## src/rtl/uart_pkg.sv

```systemverilog
// Shared UART definitions: receiver states, line-control encodings, divider floor.
package uart_pkg;

  typedef enum logic [2:0] {
    S_IDLE,
    S_START,
    S_DATA,
    S_PARITY,
    S_STOP1,
    S_STOP2
  } rx_state_e;

  typedef enum logic [1:0] {
    PS_EVEN   = 2'b00,
    PS_ODD    = 2'b01,
    PS_STICK0 = 2'b10,
    PS_STICK1 = 2'b11
  } ps_e;

  typedef enum logic [1:0] {
    WLS_5 = 2'b00,
    WLS_6 = 2'b01,
    WLS_7 = 2'b10,
    WLS_8 = 2'b11
  } wls_e;

  localparam int unsigned MIN_DIV = 2;

  // Index of the final data bit for a given word-length code.
  function automatic logic [2:0] last_bit_idx(input logic [1:0] wls);
    logic [2:0] idx;
    idx = 3'd7;
    case (wls_e'(wls))
      WLS_5: idx = 3'd4;
      WLS_6: idx = 3'd5;
      WLS_7: idx = 3'd6;
      WLS_8: idx = 3'd7;
      default: idx = 3'd7;
    endcase
    return idx;
  endfunction

endpackage

```

## src/rtl/uart_baud_tick.sv

```systemverilog
// Oversample tick generator: one-cycle tick every max(div_i,2) clocks while enabled.
module uart_baud_tick
  import uart_pkg::*;
#(
  parameter int unsigned DIV_WIDTH = 16
) (
  input  logic                 clk_i,
  input  logic                 rst_n_i,
  input  logic                 clr_i,
  input  logic                 en_i,
  input  logic [DIV_WIDTH-1:0] div_i,
  output logic                 tick_o
);

  logic [DIV_WIDTH-1:0] cnt_q;
  logic [DIV_WIDTH-1:0] term_c;
  logic                 tick_q;

  always_comb begin
    term_c = div_i - DIV_WIDTH'(1);
    if (div_i < DIV_WIDTH'(MIN_DIV)) term_c = DIV_WIDTH'(MIN_DIV - 1);
  end

  // >= keeps the counter bounded if the divisor shrinks mid-count
  always_ff @(posedge clk_i or negedge rst_n_i) begin
    if (!rst_n_i) begin
      cnt_q  <= '0;
      tick_q <= 1'b0;
    end else if (clr_i || !en_i) begin
      cnt_q  <= '0;
      tick_q <= 1'b0;
    end else if (cnt_q >= term_c) begin
      cnt_q  <= '0;
      tick_q <= 1'b1;
    end else begin
      cnt_q  <= cnt_q + DIV_WIDTH'(1);
      tick_q <= 1'b0;
    end
  end

  assign tick_o = tick_q;

endmodule

```

## src/rtl/uart_rx_engine.sv

```systemverilog
// UART receive engine: oversampled majority-vote deserialiser with error flags,
// overrun detection, idle timeout and a valid/ready character output.
module uart_rx_engine
  import uart_pkg::*;
#(
  parameter int unsigned OVERSAMPLE   = 16,
  parameter int unsigned DIV_WIDTH    = 16,
  parameter int unsigned TIMEOUT_BITS = 40,
  parameter int unsigned TO_CNT_WIDTH = 6
) (
  input  logic                 clk_i,
  input  logic                 rst_n_i,
  input  logic                 en_i,
  input  logic [DIV_WIDTH-1:0] div_i,
  input  logic [1:0]           wls_i,
  input  logic                 pen_i,
  input  logic [1:0]           ps_i,
  input  logic                 stb_i,
  input  logic                 rx_i,
  output logic [7:0]           data_o,
  output logic                 pe_o,
  output logic                 fe_o,
  output logic                 brk_o,
  output logic                 valid_o,
  input  logic                 ready_i,
  output logic                 ovr_o,
  output logic                 timeout_o,
  output logic                 busy_o
);

  localparam int unsigned OS_W = $clog2(OVERSAMPLE);
  localparam logic [OS_W-1:0] SAMP0  = OS_W'(OVERSAMPLE / 2 - 1);
  localparam logic [OS_W-1:0] SAMP1  = OS_W'(OVERSAMPLE / 2);
  localparam logic [OS_W-1:0] DECIDE = OS_W'(OVERSAMPLE / 2 + 1);
  localparam logic [OS_W-1:0] LAST   = OS_W'(OVERSAMPLE - 1);
  localparam logic [TO_CNT_WIDTH-1:0] TO_LIMIT = TO_CNT_WIDTH'(TIMEOUT_BITS);

  logic sync1_q, sync2_q, sync3_q;
  rx_state_e state_q, state_d;
  logic [OS_W-1:0] os_q, os_d;
  logic [1:0] samp_q, samp_d;
  logic [7:0] shift_q, shift_d;
  logic [2:0] idx_q, idx_d;
  logic pe_q, pe_d, fe_q, fe_d, brk_q, brk_d, zeros_q, zeros_d;
  logic done_q, done_d, armed_q, armed_d, timeout_q, timeout_d;
  logic [TO_CNT_WIDTH-1:0] to_cnt_q, to_cnt_d;
  logic busy_q, valid_q, ovr_q;
  logic [7:0] data_q;
  logic pe_out_q, fe_out_q, brk_out_q;

  logic fall_c, start_c, tick_c, maj_c, decide_c, bit_end_c, par_exp_c;

  assign fall_c    = sync3_q & ~sync2_q;
  assign start_c   = en_i && (state_q == S_IDLE) && fall_c;
  assign maj_c     = (samp_q[0] & samp_q[1]) | (samp_q[0] & sync2_q) | (samp_q[1] & sync2_q);
  assign decide_c  = tick_c && (os_q == DECIDE);
  assign bit_end_c = tick_c && (os_q == LAST);

  // Tick runs during a frame, and free-runs in IDLE while the timeout is armed
  uart_baud_tick #(.DIV_WIDTH(DIV_WIDTH)) u_tick (
    .clk_i   (clk_i),
    .rst_n_i (rst_n_i),
    .clr_i   (start_c || !en_i),
    .en_i    (en_i && ((state_q != S_IDLE) || armed_q)),
    .div_i   (div_i),
    .tick_o  (tick_c)
  );

  always_comb begin
    par_exp_c = 1'b0;
    case (ps_e'(ps_i))
      PS_EVEN:   par_exp_c = ^shift_q;
      PS_ODD:    par_exp_c = ~^shift_q;
      PS_STICK0: par_exp_c = 1'b0;
      PS_STICK1: par_exp_c = 1'b1;
      default:   par_exp_c = 1'b0;
    endcase
  end

  always_comb begin
    state_d  = state_q;
    os_d     = os_q;
    samp_d   = samp_q;
    shift_d  = shift_q;
    idx_d    = idx_q;
    pe_d     = pe_q;
    fe_d     = fe_q;
    brk_d    = brk_q;
    zeros_d  = zeros_q;
    done_d   = 1'b0;
    armed_d  = armed_q;
    to_cnt_d = to_cnt_q;

    if (tick_c) os_d = (os_q == LAST) ? '0 : os_q + OS_W'(1);
    if (tick_c && (os_q == SAMP0)) samp_d[0] = sync2_q;
    if (tick_c && (os_q == SAMP1)) samp_d[1] = sync2_q;

    if ((state_q == S_IDLE) && armed_q && bit_end_c && (to_cnt_q != TO_LIMIT))
      to_cnt_d = to_cnt_q + TO_CNT_WIDTH'(1);

    case (state_q)
      S_IDLE: begin
        if (start_c) begin
          state_d  = S_START;
          os_d     = '0;
          shift_d  = '0;
          idx_d    = '0;
          pe_d     = 1'b0;
          fe_d     = 1'b0;
          brk_d    = 1'b0;
          zeros_d  = 1'b1;
          armed_d  = 1'b0;
          to_cnt_d = '0;
        end
      end
      S_START: begin
        if (decide_c && maj_c) begin
          state_d = S_IDLE;
          os_d    = '0;
        end else if (bit_end_c) begin
          state_d = S_DATA;
          idx_d   = '0;
        end
      end
      S_DATA: begin
        if (decide_c) begin
          shift_d[idx_q] = maj_c;
          zeros_d        = zeros_q & ~maj_c;
        end
        if (bit_end_c) begin
          if (idx_q == last_bit_idx(wls_i)) state_d = pen_i ? S_PARITY : S_STOP1;
          else idx_d = idx_q + 3'd1;
        end
      end
      S_PARITY: begin
        if (decide_c) begin
          pe_d    = maj_c ^ par_exp_c;
          zeros_d = zeros_q & ~maj_c;
        end
        if (bit_end_c) state_d = S_STOP1;
      end
      S_STOP1: begin
        if (decide_c) begin
          fe_d  = ~maj_c;
          brk_d = zeros_q & ~maj_c;
          if (!stb_i) begin
            state_d  = S_IDLE;
            os_d     = '0;
            done_d   = 1'b1;
            armed_d  = 1'b1;
            to_cnt_d = '0;
          end
        end else if (bit_end_c && stb_i) begin
          state_d = S_STOP2;
        end
      end
      S_STOP2: begin
        if (decide_c) begin
          fe_d     = fe_q | ~maj_c;
          state_d  = S_IDLE;
          os_d     = '0;
          done_d   = 1'b1;
          armed_d  = 1'b1;
          to_cnt_d = '0;
        end
      end
      default: state_d = S_IDLE;
    endcase

    // Disable aborts any partial character and disarms the timeout
    if (!en_i) begin
      state_d  = S_IDLE;
      os_d     = '0;
      idx_d    = '0;
      done_d   = 1'b0;
      armed_d  = 1'b0;
      to_cnt_d = '0;
    end

    timeout_d = armed_d && (to_cnt_d == TO_LIMIT);
  end

  always_ff @(posedge clk_i or negedge rst_n_i) begin
    if (!rst_n_i) begin
      sync1_q   <= 1'b1;
      sync2_q   <= 1'b1;
      sync3_q   <= 1'b1;
      state_q   <= S_IDLE;
      os_q      <= '0;
      samp_q    <= '0;
      shift_q   <= '0;
      idx_q     <= '0;
      pe_q      <= 1'b0;
      fe_q      <= 1'b0;
      brk_q     <= 1'b0;
      zeros_q   <= 1'b0;
      done_q    <= 1'b0;
      armed_q   <= 1'b0;
      to_cnt_q  <= '0;
      timeout_q <= 1'b0;
      busy_q    <= 1'b0;
    end else begin
      sync1_q   <= rx_i;
      sync2_q   <= sync1_q;
      sync3_q   <= sync2_q;
      state_q   <= state_d;
      os_q      <= os_d;
      samp_q    <= samp_d;
      shift_q   <= shift_d;
      idx_q     <= idx_d;
      pe_q      <= pe_d;
      fe_q      <= fe_d;
      brk_q     <= brk_d;
      zeros_q   <= zeros_d;
      done_q    <= done_d;
      armed_q   <= armed_d;
      to_cnt_q  <= to_cnt_d;
      timeout_q <= timeout_d;
      busy_q    <= (state_d != S_IDLE);
    end
  end

  // Output holding register: a completion while still full and not accepted is dropped
  always_ff @(posedge clk_i or negedge rst_n_i) begin
    if (!rst_n_i) begin
      data_q    <= '0;
      pe_out_q  <= 1'b0;
      fe_out_q  <= 1'b0;
      brk_out_q <= 1'b0;
      valid_q   <= 1'b0;
      ovr_q     <= 1'b0;
    end else begin
      ovr_q <= 1'b0;
      if (done_q) begin
        if (!valid_q || ready_i) begin
          data_q    <= shift_q;
          pe_out_q  <= pe_q;
          fe_out_q  <= fe_q;
          brk_out_q <= brk_q;
          valid_q   <= 1'b1;
        end else begin
          ovr_q <= 1'b1;
        end
      end else if (valid_q && ready_i) begin
        valid_q <= 1'b0;
      end
    end
  end

  assign data_o    = data_q;
  assign pe_o      = pe_out_q;
  assign fe_o      = fe_out_q;
  assign brk_o     = brk_out_q;
  assign valid_o   = valid_q;
  assign ovr_o     = ovr_q;
  assign timeout_o = timeout_q;
  assign busy_o    = busy_q;

endmodule

```

## config.mk

```make
export PLATFORM = ihp-sg13g2
export DESIGN_NAME = uart_rx_engine
export DESIGN_NICKNAME = d
export VERILOG_FILES = /design/src/rtl/uart_pkg.sv /design/src/rtl/uart_baud_tick.sv /design/src/rtl/uart_rx_engine.sv
export SDC_FILE = /design/constraint.sdc
export NUM_CORES = 1
export LEC_CHECK = 0
export ABC_CLOCK_PERIOD_IN_PS = 3350
export BUFFER_PORTS_ARGS = -buffer_cell sg13g2_buf_2
export CORE_MARGIN = 25
export CORE_UTILIZATION = 55
export CTS_CLUSTER_SIZE = 6
export DETAILED_ROUTE_END_ITERATION = 16
export PLACE_DENSITY = 0.73
export RECOVER_POWER = 100
export SETUP_SLACK_MARGIN = 0.15
export SLEW_MARGIN = 20
export SYNTH_ARGS = -nofsm -noshare
export SYNTH_HDL_FRONTEND = slang
export SYNTH_HIERARCHICAL = 1
export SYNTH_SLANG_ARGS = --single-unit
```

## constraint.sdc

```tcl
create_clock -name clk_i -period 3.35 [get_ports clk_i]
set_clock_uncertainty 0.05 [all_clocks]
set_input_delay 0.335 -clock clk_i [delete_from_list [all_inputs] [get_ports clk_i]]
set_output_delay 0.335 -clock clk_i [all_outputs]
set_load 0.02 [all_outputs]
```

==> impl_metrics.py, run 1 <==
metrics = {
    "global_route": {
        "grt_pass1_vias": 3958,
        "grt_usage_pct": 6.82,
        "grt_pass1_wl_mm": 23.3,
        "grt.overflow.total": 0,
        "antenna_found_initial": 0,
        "grt_start_max_net_pins": 17,
    },
    "critical_path": {
        "crit_chain": "buf_1, nor4_1, nand4_1, buf_1, nor3_1, nor3_1, a21oi_1, o21ai_1, a221oi_1, buf_1, buf_1, nor3_1",
        "required_ns": 3.50,
        "r2r_setup_slack_ns": 1.36,
        "endpoint_kind": "flip-flop",
        "cp-start-kind": "input pin",
        "ff2ff_path_depth": 10,
        "crit_path_max_incr_delay_ns": 0.47,
        "reg2reg_from": "u_tick/cnt_q[6]",
        "cp.arrival_ns": 2.59,
        "r2r_end": "u_tick/cnt_q[0]",
        "critPathKind": "in2reg",
        "path_common_cell": "buf_1",
        "cp_num_buf_inv": 4,
        "worst_path_max_delay_cell": "nand4_1",
        "critPathTopFamily": "simple AND/OR/NAND/NOR gates",
        "critPathMaxFanout": 8,
    },
    "timing": {
        "slew_viol_final": 0,
        "worst_pin_slew_ns": 0.468,
        "finalHoldViolCount": 0,
        "setup_viol": 0,
        "rsz0062_at_grt": "no",
        "min_period_ns": 2.44,
        "drv_fanout": 1,
        "relSlewSlack_pct": 81.3,
        "fin_crit_sh_pct": 72.8,
        "max_freq_ghz": 0.410,
        "setup_tns_ns": 0,
    },
    "place": {
        "hpwl_mm": 10.8,
        "portBuffers": 41,
        "gp_routability_congestion": 0.504,
    },
    "outcome": {
        "failed_checks": "max-fanout violations",
        "status": "complete, but fails checks",
    },
    "route": {
        "wire_per_inst_um": 23.5,
        "vias": 3834,
        "routed_via_density": 6.45,
        "drt_iter0_drc": 225,
        "drt_wl_total_mm": 14.0,
        "ant_nets": 0,
        "dr.pass1.iters": 4,
        "drcViolationCount": 0,
    },
    "synth": {
        "ys_seq_elements": 67,
        "synth_warnings": 4,
        "synth_cell_types": 37,
        "syn_nets": 542,
        "synthCells": 515,
        "syn_avg_cell_area_um2": 15.4,
        "syn_area_um2": 7910,
        "seq_area_frac_synth_pct": 41.5,
    },
    "floorplanning": {
        "ios": 42,
        "coreArea_um2": 13900,
        "fp-row-count": 31,
        "die_y_um": 170,
        "die_area_um2": 28900,
        "start_util_pct": 56.7,
        "n_tap_cell": 0,
        "die_w_um": 170,
    },
    "power": {
        "power_density_nw_per_um2": 206,
        "p_leak_nw": 373,
        "ir_drop_mv": 2.36,
        "power_mw": 1.76,
    },
    "clocking": {
        "cts_hold_buf": 0,
        "post-cts-setup-buffers": 0,
        "clock-sinks": 67,
        "clock-root-buffer": "buf_4",
        "cts_tree": "built",
        "ctsHtreeMaxLevel": 4,
        "worstSkewPairLatency_ns": 0.33,
        "clk_pin_slew_ns": 0.03,
        "post_cts_resized": 0,
        "cts_made_buffers": 17,
        "clk_path_buf_depth": 2,
    },
    "cells_and_area": {
        "drive_above_1_share_pct": 8.75,
        "antenna_cells": 0,
        "fill_cells": 763,
        "finalNetCount": 610,
        "area_growth_syn_to_layout_pct": 8.17,
    },
    "min_path": {
        "min_delay_path_depth": 2,
        "hold_path_end": "sync1_q",
        "min_from": "rx_i",
        "hold_class": "in2reg",
    },
    "run": {
        "max_cap_viol_count": 0,
    },
}
-- routing by layer --
layer	up-vias	global-route usage (%)	wire length, µm
Metal5	-	0	0
Metal4	0	0	374
Metal3	79	9.95	5820
Metal2	1735	18.3	7780
Metal1	2020	-	-
-- registers in the layout, indices dropped and copies added, names as in the netlist, 2 cells and up --
register and cells:
os_q 4, to_cnt_q 6, shift_q 8, state_q 3
u_tick/cnt_q 16, idx_q 3, data_o 8, samp_q 2
-- how the worst max path moves through the flow --
stage	from	end	slack, ns	cells past startpoint
finish	div_i[3]	u_tick/cnt_q[0]	0.91	12
detailed placement	div_i[3]	u_tick/cnt_q[5]	0.59	12
floorplan	div_i[4]	u_tick/cnt_q[10]	1.46	13
CTS	div_i[3]	u_tick/cnt_q[5]	0.94	12
global placement	div_i[3]	u_tick/cnt_q[5]	0.72	12
global route	div_i[3]	u_tick/cnt_q[5]	0.69	12
-- placed cells by master (no fill, tap or decap), types with 4 or more instances in the layout --
cell	synthesis	final
a21o_1	9	9
a21oi_1	35	35
a221oi_1	12	12
a22oi_1	4	4
and2_1	14	14
and3_1	4	4
and4_1	7	7
buf_1	8	47
buf_2	3	24
buf_8	4	16
dfrbpq_1	67	67
inv_1	34	47
mux2_1	11	11
nand2_1	28	28
nand2b_1	23	24
nand3_1	21	21
nand3b_1	5	5
nand4_1	13	13
nor2_1	35	35
nor2b_1	10	10
nor3_1	27	35
nor4_1	13	13
o21ai_1	49	49
or2_1	8	8
xnor2_1	24	24
xor2_1	15	15
-- cell usage after synthesis --
cell / count / area [µm²]
dfrbpq_1: 67 / 3280
o21ai_1: 49 / 445
a21oi_1: 35 / 318
nor2_1: 35 / 254
inv_1: 34 / 185
nand2_1: 28 / 203
nor3_1: 27 / 245
xnor2_1: 24 / 348
nand2b_1: 23 / 209
nand3_1: 21 / 191
xor2_1: 15 / 218
and2_1: 14 / 127
nand4_1: 13 / 142
nor4_1: 13 / 142
a221oi_1: 12 / 174
mux2_1: 11 / 200
nor3_2: 11 / 180
nor2b_1: 10 / 90.7
a21o_1: 9 / 114
buf_1: 8 / 58.1
or2_1: 8 / 72.6
and4_1: 7 / 102
buf_4: 6 / 87.1
nand3b_1: 5 / 63.5
a22oi_1: 4 / 43.4
and3_1: 4 / 50.8
buf_8: 4 / 94.3
buf_2: 3 / 27.2
or4_1: 3 / 43.5
a21oi_2: 2 / 29.0
nor2_2: 2 / 21.8
nor4_2: 2 / 43.5
or3_1: 2 / 25.4
buf_16: 1 / 45.4
nand2_2: 1 / 10.9
nand2b_2: 1 / 14.5
nor2b_2: 1 / 12.7
-- area by class of cell --
type                            count  area (µm²)  area share, %
Inverter                           34         185           2.16
Sequential cell                    67        3280           38.4
Clock buffer                       17         392           4.58
Multi-Input combinational cell    392        4070           47.5
Timing Repair Buffer               71         559           6.53
Clock inverter                     13        70.8          0.827
-- where the power goes --
group | internal (mW) | total [mW] | switching (mW)
combinational | 0.0271 | 0.0738 | 0.0467
sequential | 1.08 | 1.08 | 0.00182
clock | 0.371 | 0.604 | 0.232
-- cell families (layout without fill, tap and decap cells) --
family          count (synthesis)  after routing  share of synthesized area (%)
simple gates                  231            231                           28.3
compound gates                111            111                           14.2
flops                          67             67                           41.5
buf+inv                        56            135                           6.28
xor+xnor                       39             39                           7.16
mux                            11             11                           2.52
-- per-stage QoR --
step	hold slack [ns]	util, %	std cells	setup WS, ns	area [µm²]
after global routing	0.0318	61.3	594	0.688	8560
after global placement	0.136	58.7	564	0.717	8190
after CTS	0.0489	62.0	594	0.939	8650
after detailed placement	0.134	58.7	564	0.593	8190
final	0.0607	61.3	594	0.912	8560
after floorplan	0.134	-	515	1.46	7910
No activity file was read; power rests on OpenSTA's default activity.
==> run 2: changes to the inputs <==
ABC_CLOCK_PERIOD_IN_PS = 2200   (was 3350)
CORE_UTILIZATION = 54   (was 55)
PLACE_DENSITY = 0.75   (was 0.73)
clock period = 2.2 ns   (was 3.35 ns; I/O delays follow)
==> run 2 against run 1 <==
The run still ends with max-fanout violations unresolved. Final cell count increased by 1.2%. Setup slack got worse by 0.58 ns. Flip-flop and latch count unchanged. Critical endpoint is now u_tick/cnt_q[4]. Largest cell class unchanged.
==> impl_metrics.py, run 2 (synthesized netlist as in run 1, its figures left out) <==
metrics = {
    "timing": {
        "worst_hold_slack_ns": 0.0599,
        "drv_fanout": 1,
        "setup_viol": 0,
        "rsz0062_at_grt": "no",
        "fin_crit_sh_pct": 84.9,
        "setup_tns_ns": 0,
        "finalHoldViolCount": 0,
        "relSlewSlack_pct": 78.8,
        "slew_viol_final": 0,
        "worst_pin_slew_ns": 0.533,
        "max_freq_ghz": 0.535,
        "min_period_ns": 1.87,
    },
    "critical_path": {
        "r2r_end": "u_tick/cnt_q[15]",
        "cp_num_buf_inv": 3,
        "worst_path_max_delay_cell": "nor4_1",
        "cp-start-kind": "input pin",
        "ff2ff_path_depth": 8,
        "critPathTopFamily": "simple AND/OR/NAND/NOR gates",
        "critPathKind": "in2reg",
        "crit_chain": "buf_1, nor4_1, nand3_1, o21ai_1, a21oi_1, o21ai_1, nand4_1, a221oi_1, buf_1, buf_2, nor3_1",
        "endpoint_kind": "flip-flop",
        "cp.arrival_ns": 2.02,
        "r2r_setup_slack_ns": 0.37,
        "critPathMaxFanout": 8,
        "crit_path_max_incr_delay_ns": 0.30,
        "required_ns": 2.36,
        "reg2reg_from": "u_tick/cnt_q[2]",
    },
    "clocking": {
        "worstSkewPairLatency_ns": 0.33,
        "clk_path_buf_depth": 2,
        "clock-root-buffer": "buf_4",
        "cts_tree": "built",
        "cts_made_buffers": 17,
        "clk_pin_slew_ns": 0.03,
        "clock-sinks": 67,
        "ctsHtreeMaxLevel": 4,
    },
    "route": {
        "vias": 4091,
        "drcViolationCount": 0,
        "dr.pass1.iters": 4,
        "ant_nets": 0,
        "drt_iter0_drc": 323,
        "routed_via_density": 6.81,
        "wire_per_inst_um": 24.2,
        "drt_wl_total_mm": 14.5,
    },
    "min_path": {
        "min_delay_path_depth": 3,
        "hold_class": "in2reg",
        "min_from": "ready_i",
        "hold_path_end": "ovr_o",
    },
    "floorplanning": {
        "n_tap_cell": 0,
        "fp-row-count": 31,
        "start_util_pct": 56.0,
        "coreArea_um2": 14100,
        "die_area_um2": 29300,
        "ios": 42,
        "die_w_um": 171,
        "die_y_um": 171,
    },
    "place": {
        "gp_routability_congestion": 0.499,
        "hpwl_mm": 11.3,
        "portBuffers": 41,
    },
    "power": {
        "pwr-share-comb_pct": 4.2,
        "clock_power_share_pct": 34.4,
        "power_frac_seq_pct": 61.4,
        "internal_power_mw": 2.26,
        "switchingPower_mw": 0.435,
        "ir_drop_mv": 4.51,
        "p_sw_share_pct": 16.2,
        "power_density_nw_per_um2": 313,
        "p_leak_nw": 386,
    },
    "global_route": {
        "grt_start_max_net_pins": 17,
        "grt_pass1_wl_mm": 23.7,
        "grt_usage_pct": 6.87,
        "antenna_found_initial": 0,
        "grt.overflow.total": 0,
        "grt_pass1_vias": 3897,
    },
    "cells_and_area": {
        "largest_register_ffs": 16,
        "mostFrequentLayoutCells": "dfrbpq_1 (67), buf_1 (52), o21ai_1 (49), inv_1 (47)",
        "antenna_cells": 0,
        "seq_area_um2": 3280,
        "fill_cells": 745,
        "area_growth_syn_to_layout_pct": 8.81,
        "layout_commonest_cell": "dfrbpq_1",
        "finalNetCount": 617,
        "multiInputGateArea_um2": 4060,
        "drive_above_1_share_pct": 8.49,
        "regMostFlops": "u_tick/cnt_q",
    },
    "run": {
        "max_cap_viol_count": 0,
    },
    "outcome": {
        "status": "complete, but fails checks",
        "failed_checks": "max-fanout violations",
    },
}
[run 2: cell count changes in the layout (fill, tap and decap cells not counted), sizes merged]
cell,before,now
dlygate4sd3,0,1
buf,88,94
[run 2: power by group through the flow]
stage | Sequential [mW] | Clock, mW | Combinational [mW]
after floorplan | 1.67 | 0 | 0.0547
after detailed placement | 1.67 | 0 | 0.113
after global placement | 1.67 | 0 | 0.109
after CTS | 1.65 | 0.936 | 0.115
final | 1.65 | 0.926 | 0.114
after global routing | 1.65 | 0.989 | 0.126
[run 2: worst reg2reg max path: cells and delay by family (launching register included)]
family | cells | stage delay (ns)
and+or+nand+nor | 7 | 1.26
DFF | 1 | 0.28
xor gates and xnor gates | 1 | 0.10
[run 2: worst max path at each step]
stage                         start               end  cells past startpoint
global route               div_i[3]   u_tick/cnt_q[5]                     11
detailed placement         div_i[3]   u_tick/cnt_q[4]                     13
floorplan                  div_i[4]  u_tick/cnt_q[10]                     13
CTS                 u_tick/cnt_q[0]  u_tick/cnt_q[15]                      8
global placement           div_i[3]   u_tick/cnt_q[5]                     13
finish                     div_i[3]   u_tick/cnt_q[4]                     11
[run 2: routing by layer]
layer / part of all wire (%) / wire length (µm) / vias up / GRT usage, %
Metal2: 51 / 7410 / 1889 / 17.6
Metal5: 0 / 0 / - / 0
Metal1: - / - / 2028 / -
Metal4: 5.1 / 744 / 0 / 0.124
Metal3: 44 / 6380 / 174 / 10.6
[run 2: layout make-up]
| class | count | share of cell area [%] |
|---|---|---|
| flip-flops and latches | 67 | 38.1 |
| clock inverters | 13 | 0.822 |
| clock buffers | 17 | 4.55 |
| multi-input cells | 392 | 47.1 |
| repair buffers | 78 | 7.21 |
| inverters | 34 | 2.15 |
[run 2: what timing repair did]
action | 4_1_cts | 5_1_grt
setup buffers | 0 | 0
resized for setup | 0 | 0
hold endpoints to repair | 1 | 0
hold buffers | 1 | 0
[run 2: stage by stage]
stage	setup WS (ns)	std cells	power (mW)	cell area, µm²	util [%]
final	0.332	601	2.69	8610	61.0
after floorplan	0.423	515	1.72	7910	-
after CTS	0.390	601	2.70	8710	61.7
after detailed placement	0.0678	570	1.78	8240	58.3
after global placement	0.146	570	1.78	8240	58.3
after global routing	0.144	601	2.77	8610	61.0
==> run 3: changes to the inputs <==
ABC_CLOCK_PERIOD_IN_PS = 1700   (was 2200)
clock period = 1.7 ns   (was 2.2 ns; I/O delays follow)
==> run 3 against run 2 <==
The flow still finishes with violations (max-fanout violations). Global-route usage up 0.48 points. Die area unchanged. Via count up 2.9%. Flip-flop and latch count unchanged. Sequential share of layout area down 2.7 points. Setup slack worse by 0.26 ns. Sequential power up 30%. Largest power group unchanged. First-iteration DRC count down 24%. Combinational power up 47%. Critical path depth down 1. Clock power up 29%. Final cell count up 11%.
==> impl_metrics.py, run 3 (synthesized netlist as in run 1, its figures left out) <==
metrics = {
    "clocking": {
        "ctsHtreeMaxLevel": 4,
        "clock-root-buffer": "buf_4",
        "clk_pin_slew_ns": 0.03,
        "clk_path_buf_depth": 2,
        "cts_tree": "built",
        "cts_made_buffers": 17,
        "clock-sinks": 67,
        "worstSkewPairLatency_ns": 0.33,
    },
    "critical_path": {
        "endpoint_kind": "flip-flop",
        "critPathKind": "reg2reg",
        "worst_path_max_delay_cell": "dfrbpq_2",
        "critPathTopFamily": "compound AO/OA/AOI/OAI gates",
        "crit_chain": "buf_1, a221oi_1, nand3b_1, a221oi_1, or3_1, nand4_1, a221oi_1, buf_2, buf_1, nor2b_1",
        "reg2reg_from": "u_tick/cnt_q[6]",
        "r2r_end": "u_tick/tick_o",
        "required_ns": 1.85,
        "cp.arrival_ns": 1.78,
        "path_common_cell": "a221oi_1",
        "critPathMaxFanout": 6,
        "cp-start-kind": "flip-flop",
        "setup.worst_path.start": "u_tick/cnt_q[6]",
        "path_depth": 10,
        "cp_num_buf_inv": 3,
        "ff2ff_path_depth": 10,
        "critical_path.endpoint": "u_tick/tick_o",
        "crit_path_max_incr_delay_ns": 0.21,
        "r2r_setup_slack_ns": 0.07,
    },
    "global_route": {
        "grt_start_max_net_pins": 17,
        "grt_usage_pct": 7.36,
        "grt_pass1_vias": 4204,
        "grt_pass1_wl_mm": 25.4,
        "antenna_found_initial": 0,
        "grt.overflow.total": 0,
    },
    "cells_and_area": {
        "stdcell_count": 669,
        "regMostFlops": "u_tick/cnt_q",
        "mostFrequentLayoutCells": "buf_1 (104), dfrbpq_1 (62), o21ai_1 (49), inv_1 (46), a21oi_1 (35)",
        "finalNetCount": 685,
        "fill_cells": 724,
        "largest_register_ffs": 16,
        "layout_commonest_cell": "buf_1",
        "drive_above_1_share_pct": 12.3,
        "area_growth_syn_to_layout_pct": 17.3,
        "antenna_cells": 0,
    },
    "floorplanning": {
        "start_util_pct": 56.0,
        "coreArea_um2": 14100,
        "ios": 42,
        "fp-row-count": 31,
        "die_w_um": 171,
        "die_y_um": 171,
        "die_area_um2": 29300,
        "n_tap_cell": 0,
    },
    "timing": {
        "worst_hold_slack_ns": 0.0455,
        "fin_crit_sh_pct": 95.9,
        "min_period_ns": 1.63,
        "setup_viol": 0,
        "max_freq_ghz": 0.614,
        "worst_pin_slew_ns": 0.385,
        "relSlewSlack_pct": 84.6,
        "finalHoldViolCount": 0,
        "slew_viol_final": 0,
        "rsz0062_at_grt": "yes",
        "drv_fanout": 1,
    },
    "place": {
        "hpwl_mm": 11.9,
        "gp_routability_congestion": 0.500,
        "dpl.cell_count": 618,
        "portBuffers": 41,
    },
    "run": {
        "max_cap_viol_count": 0,
    },
    "min_path": {
        "hold_class": "in2reg",
    },
    "power": {
        "power_mw": 3.49,
        "ir_drop_mv": 4.94,
        "power_density_nw_per_um2": 377,
        "p_leak_nw": 350,
    },
    "route": {
        "dr.pass1.iters": 4,
        "ant_nets": 0,
        "drcViolationCount": 0,
        "routed_via_density": 6.29,
        "wire_per_inst_um": 23.3,
        "drt_wl_total_mm": 15.6,
        "drt_iter0_drc": 247,
        "vias": 4208,
    },
    "outcome": {
        "failed_checks": "max-fanout violations",
        "status": "complete, but fails checks",
    },
}
==> run 3: area by class of cell <==
type	count	area, µm²	area share, %
multi-input cells	392	4130	44.5
clock inverters	13	70.8	0.763
repair buffers	146	1210	13.1
inverters	34	187	2.01
clock buffers	17	392	4.22
flip-flops and latches	67	3290	35.5
==> run 3: worst min path at each step <==
stage | startpoint | endpoint | slack, ns | cells past startpoint
5_1_grt | en_i | to_cnt_q[3] | 0.05 | 3
6_report | en_i | to_cnt_q[3] | 0.05 | 3
3_3_place_gp | sync1_q | sync2_q | 0.14 | 0
2_1_floorplan | sync1_q | sync2_q | 0.13 | 0
4_1_cts | en_i | to_cnt_q[3] | 0.04 | 3
3_5_place_dp | sync1_q | sync2_q | 0.14 | 0
==> run 3: timing repair <==
item,in CTS,in global routing
resized for setup,9,8
setup endpoints to repair,17,17
hold endpoints to repair,4,0
setup buffers,14,4
hold buffers,3,0
pin swaps,10,14
==> run 3: routing by layer <==
layer   global-route usage, %  up-vias  wire length, µm
Metal5                      0        -               20
Metal4                 0.0466        2              455
Metal3                   11.4      104             6600
Metal2                   18.9     1931             8490
Metal1                      -     2171                -
==> run 3: metrics by stage <==
step	worst slack, ns	setup TNS, ns	cell area (µm²)	util (%)
detailed placement	-0.157	-2.31	8640	61.2
finish	0.0701	0	9280	65.7
global placement	-0.111	-1.64	8640	61.2
global route	-0.00563	-0.00563	9280	65.7
floorplan	0.0389	0	7930	-
CTS	0.114	0	9290	65.8
==> run 3: tightest hold or removal path: cells and delay by family <==
family | cells | cell delay (ns)
buffers and inverters | 2 | 0.16
AND/OR/NAND/NOR | 1 | 0.05
==> run 3: where the power goes <==
| part | total, mW | switching, mW | internal (mW) |
|---|---|---|---|
| logic | 0.168 | 0.0991 | 0.0684 |
| registers | 2.14 | 0.00395 | 2.13 |
| clock network | 1.19 | 0.457 | 0.731 |
